File: config.mk
export PLATFORM = ihp-sg13g2
export DESIGN_NAME = pipe_run_ctrl
export DESIGN_NICKNAME = d
export VERILOG_FILES = /design/src/rtl/pipe_run_ctrl.sv
export SDC_FILE = /design/constraint.sdc
export NUM_CORES = 1
export LEC_CHECK = 0
export BUFFER_PORTS_ARGS = -buffer_cell sg13g2_buf_4
export CAP_MARGIN = 20
export CORE_UTILIZATION = 39
export CTS_CLUSTER_DIAMETER = 60
export DETAILED_ROUTE_END_ITERATION = 12
export PLACE_DENSITY = 0.8
export SLEW_MARGIN = 20
export SYNTH_ARGS = -nofsm -noshare
export SYNTH_HDL_FRONTEND = slang
export SYNTH_SLANG_ARGS = --single-unit
File: constraint.sdc
create_clock -name clk -period 1.4 [get_ports clk]
set_input_delay 0.07 -clock clk [delete_from_list [all_inputs] [get_ports clk]]
set_output_delay 0.07 -clock clk [all_outputs]
set_load 0.01 [all_outputs]
File: src/rtl/pipe_run_ctrl.sv
// pipe_run_ctrl: mode/sequencing controller for the 5-stage mips32 pipeline.
// Streams program words into instruction memory (LOAD), runs the pipeline with
// branch squash (RUN), drains on HALT (DRAIN) and parks (HALTED).
module pipe_run_ctrl #(
   parameter int unsigned ADDR_W    = 10,
   parameter int unsigned DRAIN_CYC = 4,
   parameter int unsigned FLUSH_CYC = 2,
   parameter logic [5:0]  HALT_OP   = 6'b111111
) (
   input  logic              clk,
   input  logic              rst,
   input  logic              load_req,
   input  logic              run_req,
   input  logic              prog_valid,
   input  logic              prog_last,
   input  logic [31:0]       prog_data,
   output logic              prog_ready,
   output logic              imem_we,
   output logic [ADDR_W-1:0] imem_waddr,
   output logic [31:0]       imem_wdata,
   input  logic [31:0]       if_ir,
   input  logic              ex_sel,
   output logic              pc_clr,
   output logic              fetch_en,
   output logic              pipe_en,
   output logic              flush,
   output logic [ADDR_W:0]   prog_len,
   output logic [2:0]        state_o,
   output logic              ovf_err
);

   localparam int unsigned PTR_W  = ADDR_W + 1;
   localparam int unsigned FCNT_W = (FLUSH_CYC > 0) ? $clog2(FLUSH_CYC + 1) : 1;
   localparam int unsigned DCNT_W = (DRAIN_CYC > 1) ? $clog2(DRAIN_CYC) : 1;

   typedef enum logic [2:0] {
      ST_IDLE   = 3'd0,
      ST_LOAD   = 3'd1,
      ST_RUN    = 3'd2,
      ST_DRAIN  = 3'd3,
      ST_HALTED = 3'd4
   } state_t;

   state_t              state, state_d;
   logic [PTR_W-1:0]    ptr, ptr_d;
   logic [PTR_W-1:0]    prog_len_d;
   logic                ovf_d;
   logic [FCNT_W-1:0]   fcnt, fcnt_d;
   logic [DCNT_W-1:0]   dcnt, dcnt_d;
   logic                pc_clr_d, fetch_en_d, pipe_en_d, flush_d;
   logic                xfer;
   logic                halt_seen;
   logic                unused_ir;

   // Write port decoded from state and pointer; a reset cycle never writes.
   assign prog_ready = (state == ST_LOAD) && !ptr[ADDR_W] && !rst;
   assign xfer       = prog_valid && prog_ready;
   assign imem_we    = xfer;
   assign imem_waddr = ptr[ADDR_W-1:0];
   assign imem_wdata = prog_data;
   assign state_o    = state;

   // HALT only counts on a right-path slot.
   assign halt_seen  = (if_ir[31:26] == HALT_OP) && !flush;
   assign unused_ir  = ^if_ir[25:0];

   // Next-state and next-value of every registered output.
   always_comb begin
      state_d    = state;
      ptr_d      = ptr;
      prog_len_d = prog_len;
      ovf_d      = ovf_err;
      fcnt_d     = '0;
      dcnt_d     = '0;
      pc_clr_d   = 1'b0;
      fetch_en_d = 1'b0;
      pipe_en_d  = 1'b0;
      flush_d    = 1'b0;
      case (state)
         ST_IDLE, ST_HALTED: begin
            if (load_req) begin
               state_d    = ST_LOAD;
               ptr_d      = '0;
               prog_len_d = '0;
               ovf_d      = 1'b0;
            end else if (run_req) begin
               state_d  = ST_RUN;
               pc_clr_d = 1'b1;
            end else if (state == ST_IDLE) begin
               pc_clr_d = 1'b1;
            end
         end
         ST_LOAD: begin
            if (xfer) begin
               ptr_d      = ptr + PTR_W'(1);
               prog_len_d = ptr + PTR_W'(1);
               if (prog_last) begin
                  state_d  = ST_IDLE;
                  pc_clr_d = 1'b1;
               end
            end else if (prog_valid && ptr[ADDR_W]) begin
               ovf_d = 1'b1;
               if (prog_last) begin
                  state_d  = ST_IDLE;
                  pc_clr_d = 1'b1;
               end
            end
         end
         ST_RUN: begin
            if (ex_sel) begin
               fcnt_d = FCNT_W'(FLUSH_CYC);
            end else if (fcnt != '0) begin
               fcnt_d = fcnt - FCNT_W'(1);
            end
            if (halt_seen) begin
               state_d   = ST_DRAIN;
               pipe_en_d = 1'b1;
               fcnt_d    = '0;
            end else begin
               fetch_en_d = 1'b1;
               pipe_en_d  = 1'b1;
               flush_d    = (fcnt_d != '0);
            end
         end
         ST_DRAIN: begin
            if (dcnt == DCNT_W'(DRAIN_CYC - 1)) begin
               state_d = ST_HALTED;
            end else begin
               dcnt_d    = dcnt + DCNT_W'(1);
               pipe_en_d = 1'b1;
            end
         end
         default: begin
            state_d  = ST_IDLE;
            pc_clr_d = 1'b1;
         end
      endcase
   end

   // State, counters and registered outputs.
   always_ff @(posedge clk) begin
      if (rst) begin
         state    <= ST_IDLE;
         ptr      <= '0;
         prog_len <= '0;
         ovf_err  <= 1'b0;
         fcnt     <= '0;
         dcnt     <= '0;
         pc_clr   <= 1'b1;
         fetch_en <= 1'b0;
         pipe_en  <= 1'b0;
         flush    <= 1'b0;
      end else begin
         state    <= state_d;
         ptr      <= ptr_d;
         prog_len <= prog_len_d;
         ovf_err  <= ovf_d;
         fcnt     <= fcnt_d;
         dcnt     <= dcnt_d;
         pc_clr   <= pc_clr_d;
         fetch_en <= fetch_en_d;
         pipe_en  <= pipe_en_d;
         flush    <= flush_d;
      end
   end

endmodule

==> impl_metrics.ini, run 1 <==
[critical_path]
crit_arrival_ps = 1230
cp_max_fo = 5
r2r_slack_ps = 230
worstRegToRegCells = 7
critPathKind = flip-flop to flip-flop
required_ps = 1470
worst_setup_path_end_kind = flip-flop
start_kind = flip-flop

[placement]
gp_congestion = 0.4839
dp_hpwl_mm = 3.441
portBuffers = 43
placed_cells = 181
place_area_um2 = 2767

[layout]
layout.nets = 259
final_cell_count_no_fill = 187
drive_above_1_share = 0.2674
fin_area_um2 = 2845
fillers = 323
area_growth_pct = 25.14
diodes = 0

[sta]
min_period_over_period = 0.8322
skew_ps = 3.175
finalSetupViolCount = 0
hold_viol = 0
tightest_slew_ps = 223.0
slew_violations = 0
finalCriticalPeriod_ps = 1165
grt_setup_unrepaired = no
fmax_mhz = 858.3
max_slew_margin = 0.9111
timing.setup.tns_ps = 0
fanout_violations = 0

[die]
die_w_um = 111.4
nWellTaps = 0
io_pins = 134
std_cell_rows = 19
die_area_um2 = 12400
dieHeight_um = 111.4
start_util = 0.4174
core_um2 = 5447

[cts]
root_buffer = buf_4
cts_tree = built
cts_sinks = 23
cts.repair.resized = 0
ctsLongestPathBuffers = 2
cts.clk_slew.worst_paths_ps = 40
postCtsSetupBuffers = 0
clkLatencyLatePin_ps = 190
htree_levels = 2
postCtsHoldBufs = 0
numCtsBuffers = 5

[grt]
grt_start_max_net_pins = 9
antenna_found_initial = 0
grt_usage = 0.04844
grt_pass1_wl_mm = 6.480
grt-ovfl-total = 0
grt_pass1_vias = 996

[yosys]
synth.distinct_cells = 22
synth_ff_type = dfrbpq_1
synth_area_leaders = dfrbpq_1 50%, buf_1 14%, nor2_1 4.8%
ys_ff_latch = 23
yosysTopAreaCellShare = 0.4956
ys_seq_area_frac = 0.4956
synth-warning-count = 1
syn_inst = 156
synth_top_area_cell = dfrbpq_1
netlist_top_cells_count = 45 x buf_1, 23 x dfrbpq_1, 15 x nor2_1
yosysMostFrequentCell = buf_1
syn_avg_cell_area_um2 = 14.57
netlist_area_um2 = 2273

[routing]
drt-initial-drc-count = 29
drt-vias-per-instance = 5.107
routedWlPerCell_um = 21.82
drtAntennaViolNets = 0
finalWirelength_mm = 4.081
dr.pass1.iters = 6
vias = 955
drc_errors = 0

[power]
power_density_nw_per_um2 = 454.2
ir_worst_vdd_mv = 3.391
leakagePower_uw = 0.1771

[flow_run]
max_cap_viol_count = 0

[hold_path]
hold_depth = 2
min_path_type = primary input to flip-flop

[outcome]
status = finished clean
-- kinds of logic after synthesis --
kind of cell	synth area share
XOR/XNOR	0.06385
other	0.003192
AND/OR/NAND/NOR	0.2131
AO/OA/AOI/OAI	0.05906
flip-flops	0.4956
buffers and inverters	0.1652
-- state kept, by name, summed over array words and instances (netlist names) --
| register | cells |
|---|---|
| fcnt | 2 |
| pc_clr | 1 |
| flush | 1 |
| ptr | 11 |
| dcnt | 2 |
| fetch_en | 1 |
| pipe_en | 1 |
| state_o | 3 |
| ovf_err | 1 |
-- power breakdown --
group	internal (uW)	switching, uW	total [uW]
sequential	904	3.81	908
clock	134	140	274
combinational	53.7	57.1	111
total	1090	201	1290
-- placed cells by master (no fill, tap or decap), drive strengths merged --
master,n
inv,9
tiehi,23
nand2b,2
and2,2
nand2,10
nor2b,3
dfrbpq,23
nor2,15
nor4,3
nand4,7
nand3,7
xnor2,3
and4,1
buf,53
nor3,4
a21o,2
xor2,7
a21oi,10
o21ai,2
and3,1
-- layout make-up --
| type | instances | area [um^2] | share of cell area |
|---|---|---|---|
| Clock buffer | 5 | 72.58 | 0.02551 |
| Sequential cell | 23 | 1127 | 0.3960 |
| Tie cell | 23 | 166.9 | 0.05867 |
| Timing Repair Buffer | 48 | 660.4 | 0.2321 |
| Inverter | 8 | 48.99 | 0.01722 |
| Clock inverter | 1 | 5.443 | 0.001913 |
| Multi-Input combinational cell | 79 | 763.9 | 0.2685 |
-- worst paths after layout --
| path | start | to |
|---|---|---|
| worst min-delay path | rst | state_o[2]$_SDFFE_PP0P_ |
| worst max-delay path | state_o[2]$_SDFFE_PP0P_ | ptr[3]$_SDFFE_PP0P_ |
| worst max register to register | state_o[2]$_SDFFE_PP0P_ | ptr[3]$_SDFFE_PP0P_ |
| worst min register to register | fcnt[0]$_SDFF_PP0_ | fcnt[0]$_SDFF_PP0_ |
-- critical path: stages (launching register included) --
cell,delay [ps]
dfrbpq_1,230
nor2b_2,110
nand4_1,230
inv_4,60
buf_1,130
nand3_1,120
xor2_1,120
nor2_1,50
-- layer usage --
| metal | wire length, um | GRT usage | vias up |
|---|---|---|---|
| Metal1 | - | - | 529 |
| Metal2 | 2509 | 0.1377 | 400 |
| Metal3 | 1509 | 0.06429 | 26 |
| Metal4 | 62 | 0.001556 | 0 |
| Metal5 | 0 | 0 | - |
-- per-stage QoR --
stage | total power [uW] | hold slack, ps | utilization | setup slack (ps)
after CTS | 1299 | 21.57 | 0.5223 | 221.5
after detailed placement | 1030 | 140.0 | 0.5080 | 236.9
after global placement | 1029 | 140.0 | 0.5080 | 261.6
after floorplan | 1004 | 130.7 | - | 302.6
final | 1292 | 26.68 | 0.5223 | 234.9
after global routing | 1336 | 22.23 | 0.5223 | 114.9
(Power assumes the default switching activity.)
==> run 2: changes to the inputs <==
--- a/config.mk
+++ b/config.mk
@@ -7,10 +7,10 @@
 export LEC_CHECK = 0
 export BUFFER_PORTS_ARGS = -buffer_cell sg13g2_buf_4
 export CAP_MARGIN = 20
-export CORE_UTILIZATION = 39
+export CORE_UTILIZATION = 35
 export CTS_CLUSTER_DIAMETER = 60
 export DETAILED_ROUTE_END_ITERATION = 12
-export PLACE_DENSITY = 0.8
+export PLACE_DENSITY = 0.76
 export SLEW_MARGIN = 20
 export SYNTH_ARGS = -nofsm -noshare
 export SYNTH_HDL_FRONTEND = slang
==> constraint.sdc (replaced) <==
create_clock -name clk -period 1.06 [get_ports clk]
set_input_delay 0.053 -clock clk [delete_from_list [all_inputs] [get_ports clk]]
set_output_delay 0.053 -clock clk [all_outputs]
set_load 0.01 [all_outputs]
==> impl_metrics.ini, run 2 (synthesis results as in run 1) <==
[layout]
layout.nets = 276
regArea_um2 = 1129
drive_above_1_share = 0.2745
layout_common_cells = 49 x buf_4, 23 x tiehi, 22 x dfrbpq_1
top_register = ptr
final_common_cell = buf_4
largest_reg_flops = 11
multi_input_area_um2 = 776.6
utilization = 0.4964
diodes = 0
fillers = 377
area_growth_pct = 32.32

[sta]
timing.setup.tns_ps = 0
slew_violations = 0
hold_viol = 0
min_period_over_period = 0.9648
max_slew_margin = 0.9169
finalCriticalPeriod_ps = 1023
fanout_violations = 0
tightest_slew_ps = 208.4
fmax_mhz = 977.8
skew_ps = 1.753
grt_setup_unrepaired = yes
finalSetupViolCount = 0

[die]
die_area_um2 = 13360
core_um2 = 6060
io_pins = 134
dieHeight_um = 115.6
std_cell_rows = 20
start_util = 0.3751
nWellTaps = 0
die_w_um = 115.6

[power]
internal_power_uw = 1454
comb_power_share = 0.096
ir_worst_vdd_mv = 5.592
power_density_nw_per_um2 = 571.8
seq_power_share = 0.698
p_sw_uw = 266.3
p_total_uw = 1720
leakagePower_uw = 0.2055
p_clk_frac = 0.207
p_sw_frac = 0.1548

[cts]
cts.clk_slew.worst_paths_ps = 40
ctsLongestPathBuffers = 2
cts_tree = built
clkLatencyLatePin_ps = 190
htree_levels = 2
numCtsBuffers = 5
cts_sinks = 23
root_buffer = buf_4

[critical_path]
cp-startpoint = state_o[0]$_SDFFE_PP0P_
cp_max_fo = 8
r2r-end = ptr[5]$_SDFFE_PP0P_
cp_slowest_stage_delay_ps = 190
worstRegToRegCells = 7
cp_cell_sequence = nor2b_2, nand4_1, buf_4, inv_8, nand4_1, xor2_1, nor2_1
crit_arrival_ps = 1090
endpoint = ptr[5]$_SDFFE_PP0P_
r2r-start = state_o[0]$_SDFFE_PP0P_
path_depth = 7
worst_setup_path_end_kind = flip-flop
critPathKind = flip-flop to flip-flop
cp_top_family = simple AND/OR/NAND/NOR gates
cp_slowest_cell = dfrbpq_2
cpMostUsedCell = nand4_1
start_kind = flip-flop
required_ps = 1130
cp_num_buf_inv = 2
r2r_slack_ps = 40

[placement]
gp_congestion = 0.4908
dp_hpwl_mm = 3.487
portBuffers = 43

[routing]
metal4WireLength_um = 19
drtAntennaViolNets = 0
finalWirelength_mm = 4.156
vias = 1003
routedWlPerCell_um = 20.37
routed-wl-metal3_mm = 1.618
wirelength_metal2_mm = 2.518
drc_errors = 0
dr.pass1.iters = 3
drt-vias-per-instance = 4.917
drt-initial-drc-count = 28

[hold_path]
min_path_type = primary input to flip-flop

[grt]
grt_start_max_net_pins = 9
grt_pass1_wl_mm = 6.746
grt_pass1_vias = 1076
antenna_found_initial = 0
busiest_layer = Metal2
globalRoutemetal3Util = 0.06288
metal2_usage = 0.1229
grt-ovfl-total = 0
grt_util_metal4 = 0.002801
grt_usage = 0.04507

[flow_run]
max_cap_viol_count = 0

[outcome]
status = finished clean
==> run 2: cell count changes in the layout (fill, tap and decap cells not counted), sizes merged <==
cell,previous run,this run
buf,53,69
dlygate4sd3,0,1
==> run 2: through the flow <==
stage	hold WS (ps)	cells	cell area, um^2	setup WS (ps)
after floorplan	113.7	178	2435	16.96
after global placement	106.0	192	2850	-11.58
after detailed placement	106.0	192	2850	-58.56
after CTS	0.6389	199	2948	26.86
after global routing	1.245	204	3008	-58.09
final	6.189	204	3008	37.30
==> run 2: worst register-to-register path, stage delays in order (launching register included) <==
cell	delay, ps
dfrbpq_2	190
nor2b_2	120
nand4_1	120
buf_4	120
inv_8	30
nand4_1	120
xor2_1	130
nor2_1	60
==> run 2: layout make-up <==
type / instances / share of cell area
Sequential cell: 23 / 0.3752
Clock inverter: 1 / 0.001809
Multi-Input combinational cell: 79 / 0.2581
Tie cell: 23 / 0.05549
Timing Repair Buffer: 65 / 0.2666
Inverter: 8 / 0.01870
Clock buffer: 5 / 0.02413
==> run 2: repair_timing <==
item | 4_1_cts | 5_1_grt
endpoints found under the hold margin | 0 | 1
setup buffers | 1 | 4
gates cloned | 0 | 0
resized for setup | 1 | 3
hold buffers | 0 | 1
endpoints found under the setup margin | 6 | 10
pin swaps | 1 | 5
==> run 2: worst min path at each step <==
stage / start / to / slack (ps) / cells past startpoint
final: ex_sel / fcnt[0]$_SDFF_PP0_ / 6 / 2
after global routing: ex_sel / fcnt[0]$_SDFF_PP0_ / 1 / 2
after CTS: rst / ovf_err$_SDFFE_PP0P_ / 0.6 / 2
after detailed placement: prog_data[0] / imem_wdata[0] / 110 / 0
after global placement: prog_data[0] / imem_wdata[0] / 110 / 0
after floorplan: ex_sel / fcnt[0]$_SDFF_PP0_ / 110 / 1
==> run 2: power groups by stage <==
stage	Sequential, uW	Clock (uW)	Combinational, uW
finish	1200	355	164
global route	1200	404	184
CTS	1200	367	158
detailed placement	1220	0	155
global placement	1210	0	151
floorplan	1220	0	104
==> run 2: metal layers <==
layer	vias up	part of all wire
Metal1	564	-
Metal2	429	0.61
Metal3	10	0.39
Metal4	0	0.0046
Metal5	-	0
==> run 3: changes to the inputs <==
--- a/config.mk
+++ b/config.mk
@@ -5,7 +5,7 @@
 export SDC_FILE = /design/constraint.sdc
 export NUM_CORES = 1
 export LEC_CHECK = 0
-export BUFFER_PORTS_ARGS = -buffer_cell sg13g2_buf_4
+export BUFFER_PORTS_ARGS = -buffer_cell sg13g2_buf_2
 export CAP_MARGIN = 20
 export CORE_UTILIZATION = 35
 export CTS_CLUSTER_DIAMETER = 60
==> impl_metrics.ini, run 3 (synthesis results as in run 1) <==
[routing]
vias = 1040
routedWlPerCell_um = 20.80
drt-vias-per-instance = 5.049
drtAntennaViolNets = 0
drt-initial-drc-count = 72
dr.pass1.iters = 4
finalWirelength_mm = 4.285
drc_errors = 0

[critical_path]
cp_top_family = simple AND/OR/NAND/NOR gates
crit_arrival_ps = 1070
start_kind = flip-flop
cp_cell_sequence = nor2b_2, nand4_1, buf_2, inv_4, nand4_1, xor2_1, nor2_1
cp_max_fo = 8
cp_num_buf_inv = 2
required_ps = 1130
worst_setup_path_end_kind = flip-flop
cp_slowest_stage_delay_ps = 200
cp_slowest_cell = dfrbpq_2
cpMostUsedCell = nand4_1
critPathKind = flip-flop to flip-flop

[grt]
antenna_found_initial = 0
grt-ovfl-total = 0
grt_start_max_net_pins = 9
grt_usage = 0.04266
grt_pass1_wl_mm = 6.321
grt_pass1_vias = 995

[placement]
dp_hpwl_mm = 3.344
gp_congestion = 0.4928
portBuffers = 43
dp_slack_ps = -16.68

[die]
nWellTaps = 0
core_um2 = 6060
die_area_um2 = 13360
die_w_um = 115.6
start_util = 0.3751
std_cell_rows = 20
dieHeight_um = 115.6
io_pins = 134

[sta]
hold_viol = 0
min_period_over_period = 0.9503
grt_setup_unrepaired = yes
fmax_mhz = 992.7
finalSetupViolCount = 0
tightest_slew_ps = 195.3
fanout_violations = 0
slew_violations = 0
timing.setup.tns_ps = 0
finalCriticalPeriod_ps = 1007
fin_ws_ps = 52.64
max_slew_margin = 0.9221
skew_ps = 5.093

[layout]
diodes = 0
final_common_cell = buf_2
layout_common_cells = 44 x buf_2, 23 x tiehi, 21 x buf_1
drive_above_1_share = 0.2864
layout.nets = 278
largest_reg_flops = 11
area_growth_pct = 22.83
top_register = ptr

[hold_path]
min_path_type = primary input to flip-flop

[cts]
htree_levels = 2
numCtsBuffers = 5
root_buffer = buf_4
cts.clk_slew.worst_paths_ps = 40
ctsLongestPathBuffers = 2
clkLatencyLatePin_ps = 190
cts_tree = built
cts_sinks = 23

[power]
leakagePower_uw = 0.2146
power_density_nw_per_um2 = 612.6
ir_worst_vdd_mv = 4.181

[flow_run]
max_cap_viol_count = 0

[outcome]
status = finished clean
-- run 3: worst paths after layout --
kind / slack, ps / from / to / cells after the start
setup / recovery: 50 / state_o[0]$_SDFFE_PP0P_ / ptr[7]$_SDFFE_PP0P_ / 7
setup reg to reg: 50 / state_o[0]$_SDFFE_PP0P_ / ptr[7]$_SDFFE_PP0P_ / 7
hold reg to reg: 270 / fcnt[0]$_SDFF_PP0_ / fcnt[0]$_SDFF_PP0_ / 1
hold / removal: 50 / run_req / state_o[1]$_SDFFE_PP0P_ / 3
-- run 3: cell type report --
| type | instances | area [um^2] |
|---|---|---|
| clock buffer | 5 | 72.58 |
| clock inverter | 1 | 5.443 |
| fill | 381 | 3268 |
| inverter | 8 | 50.80 |
| multi-input combinational | 79 | 780.2 |
| sequential | 23 | 1132 |
| tie | 23 | 166.9 |
| timing repair buffer | 67 | 584.2 |
-- run 3: routing by layer --
| layer | GRT usage | vias up | wire length (um) |
|---|---|---|---|
| Metal2 | 0.1138 | 443 | 2564 |
| Metal5 | 0 | - | 0 |
| Metal3 | 0.06130 | 32 | 1620 |
| Metal1 | - | 565 | - |
| Metal4 | 0.002801 | 0 | 100 |
-- run 3: metrics by stage --
| stage | instance area (um^2) | total power, uW | hold WS, ps | cells | util |
|---|---|---|---|---|---|
| global placement | 2593 | 1343 | 106.0 | 189 | 0.4278 |
| global route | 2792 | 1765 | 50.59 | 206 | 0.4608 |
| CTS | 2685 | 1699 | 0.2972 | 196 | 0.4431 |
| detailed placement | 2593 | 1345 | 106.0 | 189 | 0.4278 |
| finish | 2792 | 1711 | 51.16 | 206 | 0.4608 |
| floorplan | 2435 | 1327 | 113.7 | 178 | - |
-- run 3: repair_timing --
| action | 4_1_cts | 5_1_grt |
|---|---|---|
| hold buffers | 0 | 2 |
| setup endpoints to repair | 4 | 12 |
| endpoints found under the hold margin | 0 | 2 |
| setup buffers | 1 | 8 |
| resized for setup | 1 | 6 |
| pin swaps | 0 | 8 |
-- run 3: tightest hold or removal path, delay by kind of cell --
kind / cells / cell delay [ps]
buf+inv: 1 / 70
compound gates: 1 / 50
simple gates: 1 / 30
-- run 3: report_power, final --
group	total [uW]	switching (uW)	internal (uW)
sequential	1200	7.15	1200
combinational	145	80.1	65.1
clock	363	186	177
total	1710	273	1440
